[src/rtl/timer_ctrl.sv]
// Run/pause/clear/alarm controller for a cascaded BCD seconds chain.
// Divides inpulse into one-cycle seconds ticks, sequences a synchronous
// clear of the chain and watches the chain digits against an alarm target.
//
// state | meaning
// ------+---------------------------------------------------------------
// IDLE  | chain cleared, waiting for start
// RUN   | prescaler counting, ticks issued, alarm compare armed
// PAUSE | prescaler frozen mid-second, waiting for start to resume
// ALARM | digits reached the target; ticks stopped until stop/clear
// CLEAR | two-cycle chain reset: tick+cnt_rst, then cnt_rst alone
//
// DIV must be at least 4 so a new tick can never overlap the compare
// window of the previous one.
module timer_ctrl #(
    parameter int DIV  = 50000000,
    parameter int DIVW = 26
) (
    input  logic       inpulse,
    input  logic       rst,
    input  logic       start,
    input  logic       stop,
    input  logic       clear,
    input  logic       alarm_en,
    input  logic [3:0] alarm_ones,
    input  logic [3:0] alarm_tens,
    input  logic [3:0] dig_ones,
    input  logic [3:0] dig_tens,
    output logic       tick,
    output logic       cnt_rst,
    output logic       running,
    output logic       alarm,
    output logic [2:0] state
);

    localparam logic [2:0] ST_IDLE  = 3'd0;
    localparam logic [2:0] ST_RUN   = 3'd1;
    localparam logic [2:0] ST_PAUSE = 3'd2;
    localparam logic [2:0] ST_ALARM = 3'd3;
    localparam logic [2:0] ST_CLEAR = 3'd4;

    localparam logic [DIVW-1:0] PRESC_TOP = DIVW'(DIV - 1);

    logic            hist_start, hist_stop, hist_clear;
    logic            press_start, press_stop, press_clear;
    logic [DIVW-1:0] presc, presc_nxt;
    logic [1:0]      clr_cnt, clr_cnt_nxt;
    logic [1:0]      pend, pend_nxt;
    logic [2:0]      state_nxt;
    logic            tick_nxt;
    logic            wrap;
    logic            match;

    assign press_start = start & ~hist_start;
    assign press_stop  = stop  & ~hist_stop;
    assign press_clear = clear & ~hist_clear;

    // pend[1] marks the cycle two after a tick, when the chain has settled
    assign wrap  = (presc == PRESC_TOP);
    assign match = pend[1] & alarm_en & (dig_ones == alarm_ones) & (dig_tens == alarm_tens);

    assign running = (state == ST_RUN);
    assign alarm   = (state == ST_ALARM);

    // Next-state, prescaler and tick decisions with clear > stop > match > start
    always_comb begin
        state_nxt   = state;
        presc_nxt   = presc;
        clr_cnt_nxt = clr_cnt;
        tick_nxt    = 1'b0;
        if (state == ST_CLEAR) begin
            presc_nxt = '0;
            case (clr_cnt)
                2'd0: begin
                    // entry straight out of rst: emit the chain-reset tick
                    tick_nxt    = 1'b1;
                    clr_cnt_nxt = 2'd1;
                end
                2'd1: clr_cnt_nxt = 2'd2;
                default: begin
                    state_nxt   = ST_IDLE;
                    clr_cnt_nxt = 2'd0;
                end
            endcase
        end else if (press_clear) begin
            state_nxt   = ST_CLEAR;
            clr_cnt_nxt = 2'd1;
            tick_nxt    = 1'b1;
        end else begin
            case (state)
                ST_IDLE: begin
                    if (press_start) state_nxt = ST_RUN;
                end
                ST_RUN: begin
                    if (press_stop) begin
                        state_nxt = ST_PAUSE;
                        if (wrap) presc_nxt = '0;
                    end else begin
                        presc_nxt = wrap ? '0 : presc + DIVW'(1);
                        tick_nxt  = wrap;
                        if (match) state_nxt = ST_ALARM;
                    end
                end
                ST_PAUSE: begin
                    if (press_start) state_nxt = ST_RUN;
                end
                ST_ALARM: begin
                    if (press_stop) state_nxt = ST_PAUSE;
                end
                default: begin
                    state_nxt   = ST_CLEAR;
                    clr_cnt_nxt = 2'd0;
                end
            endcase
        end
        pend_nxt = (state_nxt == ST_RUN) ? {pend[0], tick & (state == ST_RUN)} : 2'b00;
    end

    // Register state, counters, button history and the chain-facing outputs
    always_ff @(posedge inpulse) begin
        if (rst) begin
            state      <= ST_CLEAR;
            clr_cnt    <= 2'd0;
            presc      <= '0;
            pend       <= 2'b00;
            tick       <= 1'b0;
            cnt_rst    <= 1'b1;
            hist_start <= 1'b1;
            hist_stop  <= 1'b1;
            hist_clear <= 1'b1;
        end else begin
            state      <= state_nxt;
            clr_cnt    <= clr_cnt_nxt;
            presc      <= presc_nxt;
            pend       <= pend_nxt;
            tick       <= tick_nxt;
            cnt_rst    <= (state_nxt == ST_CLEAR);
            hist_start <= start;
            hist_stop  <= stop;
            hist_clear <= clear;
        end
    end

endmodule

[config.mk]
export PLATFORM = asap7
export DESIGN_NAME = timer_ctrl
export DESIGN_NICKNAME = d
export VERILOG_FILES = /design/src/rtl/timer_ctrl.sv
export SDC_FILE = /design/constraint.sdc
export NUM_CORES = 1
export LEC_CHECK = 0
export ABC_AREA = 1
export ABC_CLOCK_PERIOD_IN_PS = 870
export BUFFER_PORTS_ARGS = -buffer_cell BUFx4_ASAP7_75t_R
export CAP_MARGIN = 20
export CORE_MARGIN = 2
export CORE_UTILIZATION = 44
export CORNER = WC
export CTS_BUF_LIST = BUFx4_ASAP7_75t_R
export CTS_CLUSTER_DIAMETER = 40
export CTS_CLUSTER_SIZE = 24
export DETAILED_ROUTE_END_ITERATION = 16
export HOLD_SLACK_MARGIN = 8.0
export PLACE_DENSITY = 0.62
export RECOVER_POWER = 50
export SLEW_MARGIN = 15
export SYNTH_ARGS = -nofsm -noshare
export SYNTH_HDL_FRONTEND = slang
export SYNTH_SLANG_ARGS = --single-unit
[constraint.sdc]
# times in ps, capacitances in fF
create_clock -name inpulse -period 870 [get_ports inpulse]
set_clock_uncertainty 20 [all_clocks]
set_input_delay 174 -clock inpulse [delete_from_list [all_inputs] [get_ports inpulse]]
set_output_delay 174 -clock inpulse [all_outputs]
set_load 0.5 [all_outputs]
==> flow_summary.json, run 1 <==
{
  "setup.worst_path.end_class": "flip-flop",
  "dp.cells": 463,
  "power.total_uw": 86.2,
  "top_layer_used": "M5",
  "powerDensity_nw_per_um2": 1790,
  "post-route-util_pct": 50.1,
  "pin_count": 29,
  "switching_share_pct": 27.2,
  "dieHeight_microns": 13.9,
  "path_clk_slew_ps": 35,
  "clock_path_buffers": 2,
  "worstPathRequired_ps": 909,
  "tightestPinTransition_ps": 242,
  "synth_nets": 395,
  "yosys-top-cells-count": "NAND2x1, NOR2x1, DFFHQNx1, INVx1, AOI21x1",
  "synth_seq_cells": 37,
  "synth_ff_type": "DFFHQNx1",
  "num_vias": 2890,
  "clkPwrFrac_pct": 27.7,
  "area_growth_pct": 10.6,
  "layout-drive-gt1-share_pct": 27.9,
  "cts-hold-fix-buffers": 0,
  "rows": 36,
  "grt_pass1_vias": 2849,
  "post_drt_via_cell_ratio": 6.11,
  "cts_buffers": 5,
  "first_iter_violations": 39,
  "cts_tree": "built",
  "seqPwrFrac_pct": 51.4,
  "fmax_ghz": 1.71,
  "p_switching_uw": 23.4,
  "combPwrFrac_pct": 20.9,
  "slew_viol_final": 0,
  "chipWidth_microns": 13.9,
  "grt_pass1_wl_microns": 1350,
  "synth.area.top_cells": "DFFHQNx1, NAND2x1, NOR2x1, AOI21x1, NAND2x2",
  "cp_max_fo": 16,
  "power_leakage_nw": 571,
  "cts_setup_buffers": 0,
  "m4_length_microns": 58,
  "synth_top_area_share_pct": 24.8,
  "p_int_uw": 62.2,
  "first_pass_iters": 3,
  "insertion_delay_ps": 81,
  "cts-root-buf": "BUFx4",
  "drtAntennaViolNets": 0,
  "synthArstFlopShare_pct": 0,
  "dp_hpwl_microns": 653,
  "finalHoldViolCount": 0,
  "initial_utilization_pct": 45.3,
  "num_antenna_cells": 0,
  "fp.dieArea_sq_um": 195,
  "max-slew-margin-rel_pct": 24.3,
  "place_area_sq_um": 47.2,
  "irDropWorstVdd_mv": 0.825,
  "overflow": 0,
  "tns_ps": 0,
  "routed_wl_microns": 812,
  "track_usage_pct": 5.29,
  "fin_crit_sh_pct": 67.2,
  "final_area_sq_um": 48.2,
  "core-area_sq_um": 96.1,
  "hold_path.class": "reg -> reg",
  "port_buffers": 28,
  "max-cap-violations": 0,
  "rsz0062_at_grt": "no",
  "period_minus_slack_ps": 585,
  "drc": 0,
  "cts_sinks": 37,
  "finalSetupViolations": 0,
  "route.m3.wl_microns": 389,
  "status": "finished clean",
  "synth_area_sq_um": 43.5,
  "fin_nets": 422,
  "grt_max_degree": 17,
  "htree_num_levels": 2,
  "syn_avg_cell_area_sq_um": 0.117,
  "cts_resized": 0,
  "place_congestion": 0.594,
  "yosysTopAreaCell": "DFFHQNx1",
  "instances_no_fill": 473,
  "ys_warn_count": 1,
  "synth_seq_area_share_pct": 24.8,
  "wl_m2_microns": 338,
  "yosysUniqueCellTypes": 30,
  "startpoint_type": "flip-flop",
  "arrival_ps": 623,
  "crit_type": "reg -> reg",
  "synthCells": 373,
  "wire_per_inst_microns": 1.72
}
-- worst max-delay path, cell delays in order, from the launching register on --
cell,delay (ps)
DFFHQNx1,112
INVx1,62
NAND2x1,34
NOR2x1,23
NAND2x1,24
NOR2x1,23
NAND3x1,30
AOI21x1,87
BUFx3,82
OR2x2,46
AOI21x1,16
-- layout make-up --
cell class / count / area, sq um
inverters: 44 / 2.10
multi-input cells: 279 / 29.1
repair buffers: 33 / 3.32
fillers: 519 / 47.9
flip-flops and latches: 37 / 10.8
clock inverters: 2 / 0.117
clock buffers: 6 / 0.612
well taps: 72 / 2.10
-- sequential cells by signal, indices dropped and copies added (netlist names) --
signal	cells
hist_clear	1
clr_cnt	2
hist_start	1
pend	2
state	2
cnt_rst	1
presc	26
hist_stop	1
tick	1
-- cells by family (layout without fill, tap and decap cells) --
family | Yosys count | in the layout | share of synthesized area, %
buffers and inverters | 57 | 85 | 8.34
DFF | 37 | 37 | 24.8
and+or+nand+nor | 208 | 208 | 46.8
AOI/OAI and AO/OA | 57 | 57 | 15.0
xor gates and xnor gates | 14 | 14 | 5.16
-- through the flow --
| step | hold slack, ps | setup slack, ps |
|---|---|---|
| detailed placement | 71.7 | 264 |
| floorplan | 70.0 | 396 |
| global placement | 71.4 | 271 |
| finish | 71.1 | 285 |
| CTS | 72.1 | 286 |
| global route | 73.0 | 263 |
-- power by group through the flow --
stage | registers [mW] | logic (mW) | clock network (mW)
after floorplan | 0.0458 | 0.0127 | 0
after global placement | 0.0460 | 0.0176 | 0
after detailed placement | 0.0459 | 0.0176 | 0
after CTS | 0.0443 | 0.0177 | 0.0245
after global routing | 0.0444 | 0.0191 | 0.0259
final | 0.0443 | 0.0180 | 0.0239
-- path summary, 6_finish.rpt --
| path | from | endpoint | slack [ps] | cells past startpoint |
|---|---|---|---|---|
| worst max-delay path | presc[17] | presc[12] | 285 | 10 |
| worst min register to register | pend[0] | pend[1] | 71 | 2 |
| worst max register to register | presc[17] | presc[12] | 285 | 10 |
| worst min-delay path | pend[0] | pend[1] | 71 | 2 |
-- placed cells by master, fill, tap and decap left out, types with 3 or more instances in the layout --
cell type and count:
AND2x2 16, AND3x1 13, AO21x1 3, AOI21x1 35, BUFx3 4, BUFx4 34
DFFHQNx1 37, INVx1 37, INVx2 6, NAND2x1 65, NAND2x2 13, NAND3x1 11
NOR2x1 65, NOR3x1 6, OA21x2 8, OAI21x1 7, OR2x2 10, OR3x1 4
XNOR2x2 8, XOR2x2 6
-- per-layer routing --
metal  GRT usage, %  up-vias
M1                -     1217
M2             11.9     1533
M5             1.59        0
M4             1.70       25
M6                0        0
M3             10.5      115
M7                0        -
(Power assumes the default switching activity.)
==> run 2: changes to the inputs <==
--- a/config.mk
+++ b/config.mk
@@ -6,7 +6,7 @@
 export NUM_CORES = 1
 export LEC_CHECK = 0
 export ABC_AREA = 1
-export ABC_CLOCK_PERIOD_IN_PS = 870
+export ABC_CLOCK_PERIOD_IN_PS = 580
 export BUFFER_PORTS_ARGS = -buffer_cell BUFx4_ASAP7_75t_R
 export CAP_MARGIN = 20
 export CORE_MARGIN = 2
==> constraint.sdc (replaced) <==
# times in ps, capacitances in fF
create_clock -name inpulse -period 580 [get_ports inpulse]
set_clock_uncertainty 20 [all_clocks]
set_input_delay 116 -clock inpulse [delete_from_list [all_inputs] [get_ports inpulse]]
set_output_delay 116 -clock inpulse [all_outputs]
set_load 0.5 [all_outputs]
==> run 2 against run 1 <==
Clock power increased by 50%; final area about the same; worst hold slack got worse by 12 ps; utilization about the same; highest routed layer unchanged; clock-buffer cell count decreased by 1; sequential cell count unchanged; cell count increased by 0.21%.
==> flow_summary.json, run 2 (synthesis results as in run 1) <==
{
  "dp.cells": 466,
  "rsz0062_at_grt": "no",
  "core-area_sq_um": 96.1,
  "arrival_ps": 544,
  "max-cap-violations": 0,
  "fmax_ghz": 1.98,
  "drc": 0,
  "max-slew-margin-rel_pct": 59.1,
  "place_congestion": 0.583,
  "clock_path_buffers": 2,
  "htree_num_levels": 2,
  "crit_path_cell_trace": "INVx1 > NAND2x1 > NOR2x1 > NAND2x1 > NOR2x1 > NAND3x1 > AOI21x1 > BUFx3 > OR2x2 > AOI21x1",
  "wire_per_inst_microns": 1.74,
  "crit_type": "reg -> reg",
  "grt_max_degree": 25,
  "power_leakage_nw": 572,
  "m4_length_microns": 66,
  "period_minus_slack_ps": 506,
  "path_buf_inv": 2,
  "initial_utilization_pct": 45.3,
  "cts-root-buf": "BUFx4",
  "grt_pass1_wl_microns": 1360,
  "first_iter_violations": 18,
  "finalSetupViolations": 0,
  "num_vias": 2873,
  "port_buffers": 28,
  "fin_ws_ps": 74.5,
  "place_area_sq_um": 47.5,
  "regMostFlops": "presc",
  "tightestPinTransition_ps": 131,
  "startpoint_type": "flip-flop",
  "setup.worst_path.end_class": "flip-flop",
  "power.total_uw": 128,
  "area_growth_pct": 10.7,
  "crit_slowest_cell": "DFFHQNx1",
  "instances_no_fill": 474,
  "status": "finished clean",
  "route.m3.wl_microns": 391,
  "fp.dieArea_sq_um": 195,
  "largest_reg_flops": 26,
  "fin_crit_sh_pct": 87.2,
  "fin_nets": 423,
  "chipWidth_microns": 13.9,
  "whs_ps": 59.2,
  "track_usage_pct": 5.32,
  "cts_tree": "built",
  "rows": 36,
  "routed_wl_microns": 826,
  "dp_slack_ps": 83.0,
  "path_clk_slew_ps": 38,
  "hold_path.class": "in -> reg",
  "post-route-util_pct": 50.2,
  "cts-hold-fix-buffers": 0,
  "crit_family": "simple AND/OR/NAND/NOR gates",
  "first_pass_iters": 3,
  "tns_ps": 0,
  "overflow": 0,
  "wl_m2_microns": 336,
  "critPathMaxStageDelay_ps": 114,
  "final_area_sq_um": 48.2,
  "drtAntennaViolNets": 0,
  "irDropWorstVdd_mv": 1.25,
  "post_drt_via_cell_ratio": 6.06,
  "worstPathRequired_ps": 619,
  "cts_buffers": 5,
  "powerDensity_nw_per_um2": 2670,
  "layout-drive-gt1-share_pct": 27.9,
  "grt_pass1_vias": 2797,
  "cts_sinks": 37,
  "dieHeight_microns": 13.9,
  "cp_max_fo": 16,
  "dp_hpwl_microns": 670,
  "num_antenna_cells": 0,
  "slew_viol_final": 0,
  "cts_resized": 0,
  "insertion_delay_ps": 82,
  "most-common-layout-cells": "NAND2x1, NOR2x1, INVx1, DFFHQNx1, AOI21x1",
  "pin_count": 29,
  "finalHoldViolCount": 0,
  "top_layer_used": "M5",
  "cts_setup_buffers": 0
}
## run 2: changes by cell type in the layout (fill, tap and decap cells not counted), sizes merged
cell  before  now
INV       46   47
## run 2: area by class of cell
cell class	instances	area [sq um]
Inverter	44	2.10
Clock inverter	3	0.219
Timing Repair Buffer	34	3.37
Tap cell	72	2.10
Sequential cell	37	10.8
Multi-Input combinational cell	279	29.1
Clock buffer	5	0.510
Fill cell	563	47.9
## run 2: layer usage
metal / vias up / GRT usage, %
M7: - / 0
M6: 0 / 0
M5: 0 / 1.72
M4: 23 / 1.78
M3: 116 / 10.1
M2: 1515 / 12.3
M1: 1219 / -
## run 2: path summary, 6_finish.rpt
path	depth (start not counted)	start	slack (ps)	endpoint
worst max-delay path	10	presc[17]	74	presc[10]
worst min register to register	2	pend[0]	70	pend[1]
worst min-delay path	2	start	59	hist_start
worst max register to register	10	presc[17]	74	presc[10]
## run 2: worst register-to-register path, stage by stage (launching register included)
cell      delay, ps
DFFHQNx1        114
INVx1            58
NAND2x1          33
NOR2x1           23
NAND2x1          24
NOR2x1           25
NAND3x1          31
AOI21x1          24
BUFx3            61
OR2x2            54
AOI21x1          18
## run 2: where the power goes
part / internal (mW) / switching [mW]
registers: 0.0642 / 0.00216
logic: 0.0133 / 0.0124
clock network: 0.0138 / 0.0219
total: 0.0913 / 0.0366
==> run 3: changes to the inputs <==
--- a/config.mk
+++ b/config.mk
@@ -6,7 +6,7 @@
 export NUM_CORES = 1
 export LEC_CHECK = 0
 export ABC_AREA = 1
-export ABC_CLOCK_PERIOD_IN_PS = 580
+export ABC_CLOCK_PERIOD_IN_PS = 641
 export BUFFER_PORTS_ARGS = -buffer_cell BUFx4_ASAP7_75t_R
 export CAP_MARGIN = 20
 export CORE_MARGIN = 2
==> constraint.sdc (replaced) <==
# times in ps, capacitances in fF
create_clock -name inpulse -period 641 [get_ports inpulse]
set_clock_uncertainty 20 [all_clocks]
set_input_delay 128.2 -clock inpulse [delete_from_list [all_inputs] [get_ports inpulse]]
set_output_delay 128.2 -clock inpulse [all_outputs]
set_load 0.5 [all_outputs]
==> run 3 against run 2 <==
Worst hold slack gained 11 ps; via count grew 2.9%; critical endpoint is now presc[22]; wire length shrank 0.36%; global-route usage is essentially flat; highest routed layer unchanged; sequential power shrank 9.6%; critical path depth is the same; largest cell class unchanged; die area is the same; sequential cell count is the same; first-iteration DRC count grew 130%; utilization is essentially flat.
==> flow_summary.json, run 3 (synthesis results as in run 1) <==
{
  "status": "finished clean",
  "irDropWorstVdd_mv": 1.22,
  "power_leakage_nw": 573,
  "max-slew-margin-rel_pct": 51.4,
  "place_congestion": 0.595,
  "fp.dieArea_sq_um": 195,
  "area_growth_pct": 10.7,
  "pin_count": 29,
  "rsz0062_at_grt": "no",
  "dp.cells": 466,
  "grt_pass1_vias": 2726,
  "fin_nets": 423,
  "drc": 0,
  "initial_utilization_pct": 45.3,
  "tightestPinTransition_ps": 156,
  "dieHeight_microns": 13.9,
  "regArea_sq_um": 10.8,
  "fmax_ghz": 1.83,
  "powerDensity_nw_per_um2": 2450,
  "slew_viol_final": 0,
  "track_usage_pct": 5.31,
  "multi_input_area_sq_um": 29.1,
  "cts-hold-fix-buffers": 0,
  "tns_ps": 0,
  "num_antenna_cells": 0,
  "timing.rr.start": "presc[17]",
  "path_clk_slew_ps": 38,
  "cts_sinks": 37,
  "cts_setup_buffers": 0,
  "r2r_cells": 10,
  "fin_crit_sh_pct": 85.4,
  "largest_reg_flops": 26,
  "instances_no_fill": 474,
  "grt_pass1_wl_microns": 1340,
  "routed_wl_microns": 823,
  "critPathMaxStageDelay_ps": 111,
  "r2r_setup_slack_ps": 94,
  "insertion_delay_ps": 82,
  "arrival_ps": 587,
  "period_minus_slack_ps": 547,
  "chipWidth_microns": 13.9,
  "post_drt_via_cell_ratio": 6.24,
  "layout-drive-gt1-share_pct": 27.6,
  "crit_slowest_cell": "DFFHQNx1",
  "port_buffers": 28,
  "rows": 36,
  "first_pass_iters": 2,
  "max-cap-violations": 0,
  "finalHoldViolCount": 0,
  "finalSetupViolations": 0,
  "min_to": "hist_stop",
  "crit_path_cell_trace": "INVx1 > NAND2x1 > NOR2x1 > NAND2x1 > NOR2x1 > NAND3x1 > AOI21x1 > BUFx5 > OR2x2 > AOI21x1",
  "crit_type": "reg -> reg",
  "cts-root-buf": "BUFx4",
  "grt_max_degree": 15,
  "first_iter_violations": 41,
  "nFillCells": 539,
  "cp_max_fo": 12,
  "regMostFlops": "presc",
  "post-route-util_pct": 50.2,
  "cts_resized": 0,
  "cts_buffers": 5,
  "worstPathRequired_ps": 681,
  "overflow": 0,
  "cts_tree": "built",
  "hp-start": "stop",
  "drtAntennaViolNets": 0,
  "core-area_sq_um": 96.1,
  "htree_num_levels": 2,
  "rr_endpoint": "presc[22]",
  "hold_path_depth": 2,
  "num_vias": 2957,
  "hold_path.class": "in -> reg",
  "setup.worst_path.end_class": "flip-flop",
  "clock_path_buffers": 2,
  "dp_hpwl_microns": 674,
  "wire_per_inst_microns": 1.74,
  "startpoint_type": "flip-flop",
  "most-common-layout-cells": "NAND2x1, NOR2x1, INVx1, DFFHQNx1, AOI21x1"
}
==> run 3: cell type report <==
cell class                      instances  area share [%]
Tap cell                               72            4.35
Clock inverter                          2           0.363
Clock buffer                            6            1.27
Sequential cell                        37            22.4
Multi-Input combinational cell        279            60.4
Timing Repair Buffer                   34            6.95
Inverter                               44            4.32
==> run 3: worst max-delay path by stage <==
stage          slack, ps  startpoint   endpoint
2_1_floorplan        176   presc[18]   presc[6]
5_1_grt               73   presc[17]  presc[22]
6_report              94   presc[17]  presc[22]
3_3_place_gp         112   presc[17]  presc[22]
3_5_place_dp         102   presc[17]  presc[22]
4_1_cts               99   presc[17]  presc[22]
==> run 3: worst max-delay path: cells and delay by family, from the launching register on <==
| kind | cells | cell delay (ps) |
|---|---|---|
| AOI/OAI and AO/OA | 2 | 78 |
| buffers and inverters | 2 | 136 |
| DFF | 1 | 111 |
| and+or+nand+nor | 6 | 175 |
==> run 3: power breakdown <==
part | internal [mW] | switching, mW | total, mW | leakage (nW)
logic | 0.0119 | 0.0114 | 0.0238 | 463
clock network | 0.0145 | 0.0197 | 0.0343 | 12.7
registers | 0.0581 | 0.00190 | 0.0601 | 96.8
total | 0.0846 | 0.0331 | 0.118 | 573
==> run 3: metal layers <==
| metal | global-route usage (%) | part of all wire [%] | wire (microns) | vias up |
|---|---|---|---|---|
| M7 | 0 | 0 | 0 | - |
| M6 | 0 | 0 | 0 | 0 |
| M5 | 1.82 | 4.1 | 34 | 0 |
| M4 | 2.04 | 7.8 | 64 | 27 |
| M3 | 9.88 | 47 | 383 | 119 |
| M2 | 12.2 | 41 | 340 | 1592 |
| M1 | - | - | - | 1219 |
==> run 3: through the flow <==
| step | area (sq um) | hold WS [ps] | total power [mW] | setup WS [ps] |
|---|---|---|---|---|
| 4_1_cts | 48.2 | 69.1 | 0.119 | 99.0 |
| 2_1_floorplan | 43.5 | 70.0 | 0.0792 | 176 |
| 5_1_grt | 48.2 | 66.0 | 0.122 | 73.0 |
| 3_5_place_dp | 47.5 | 71.3 | 0.0863 | 102 |
| 3_3_place_gp | 47.5 | 71.7 | 0.0861 | 112 |
| 6_report | 48.2 | 70.4 | 0.118 | 93.6 |
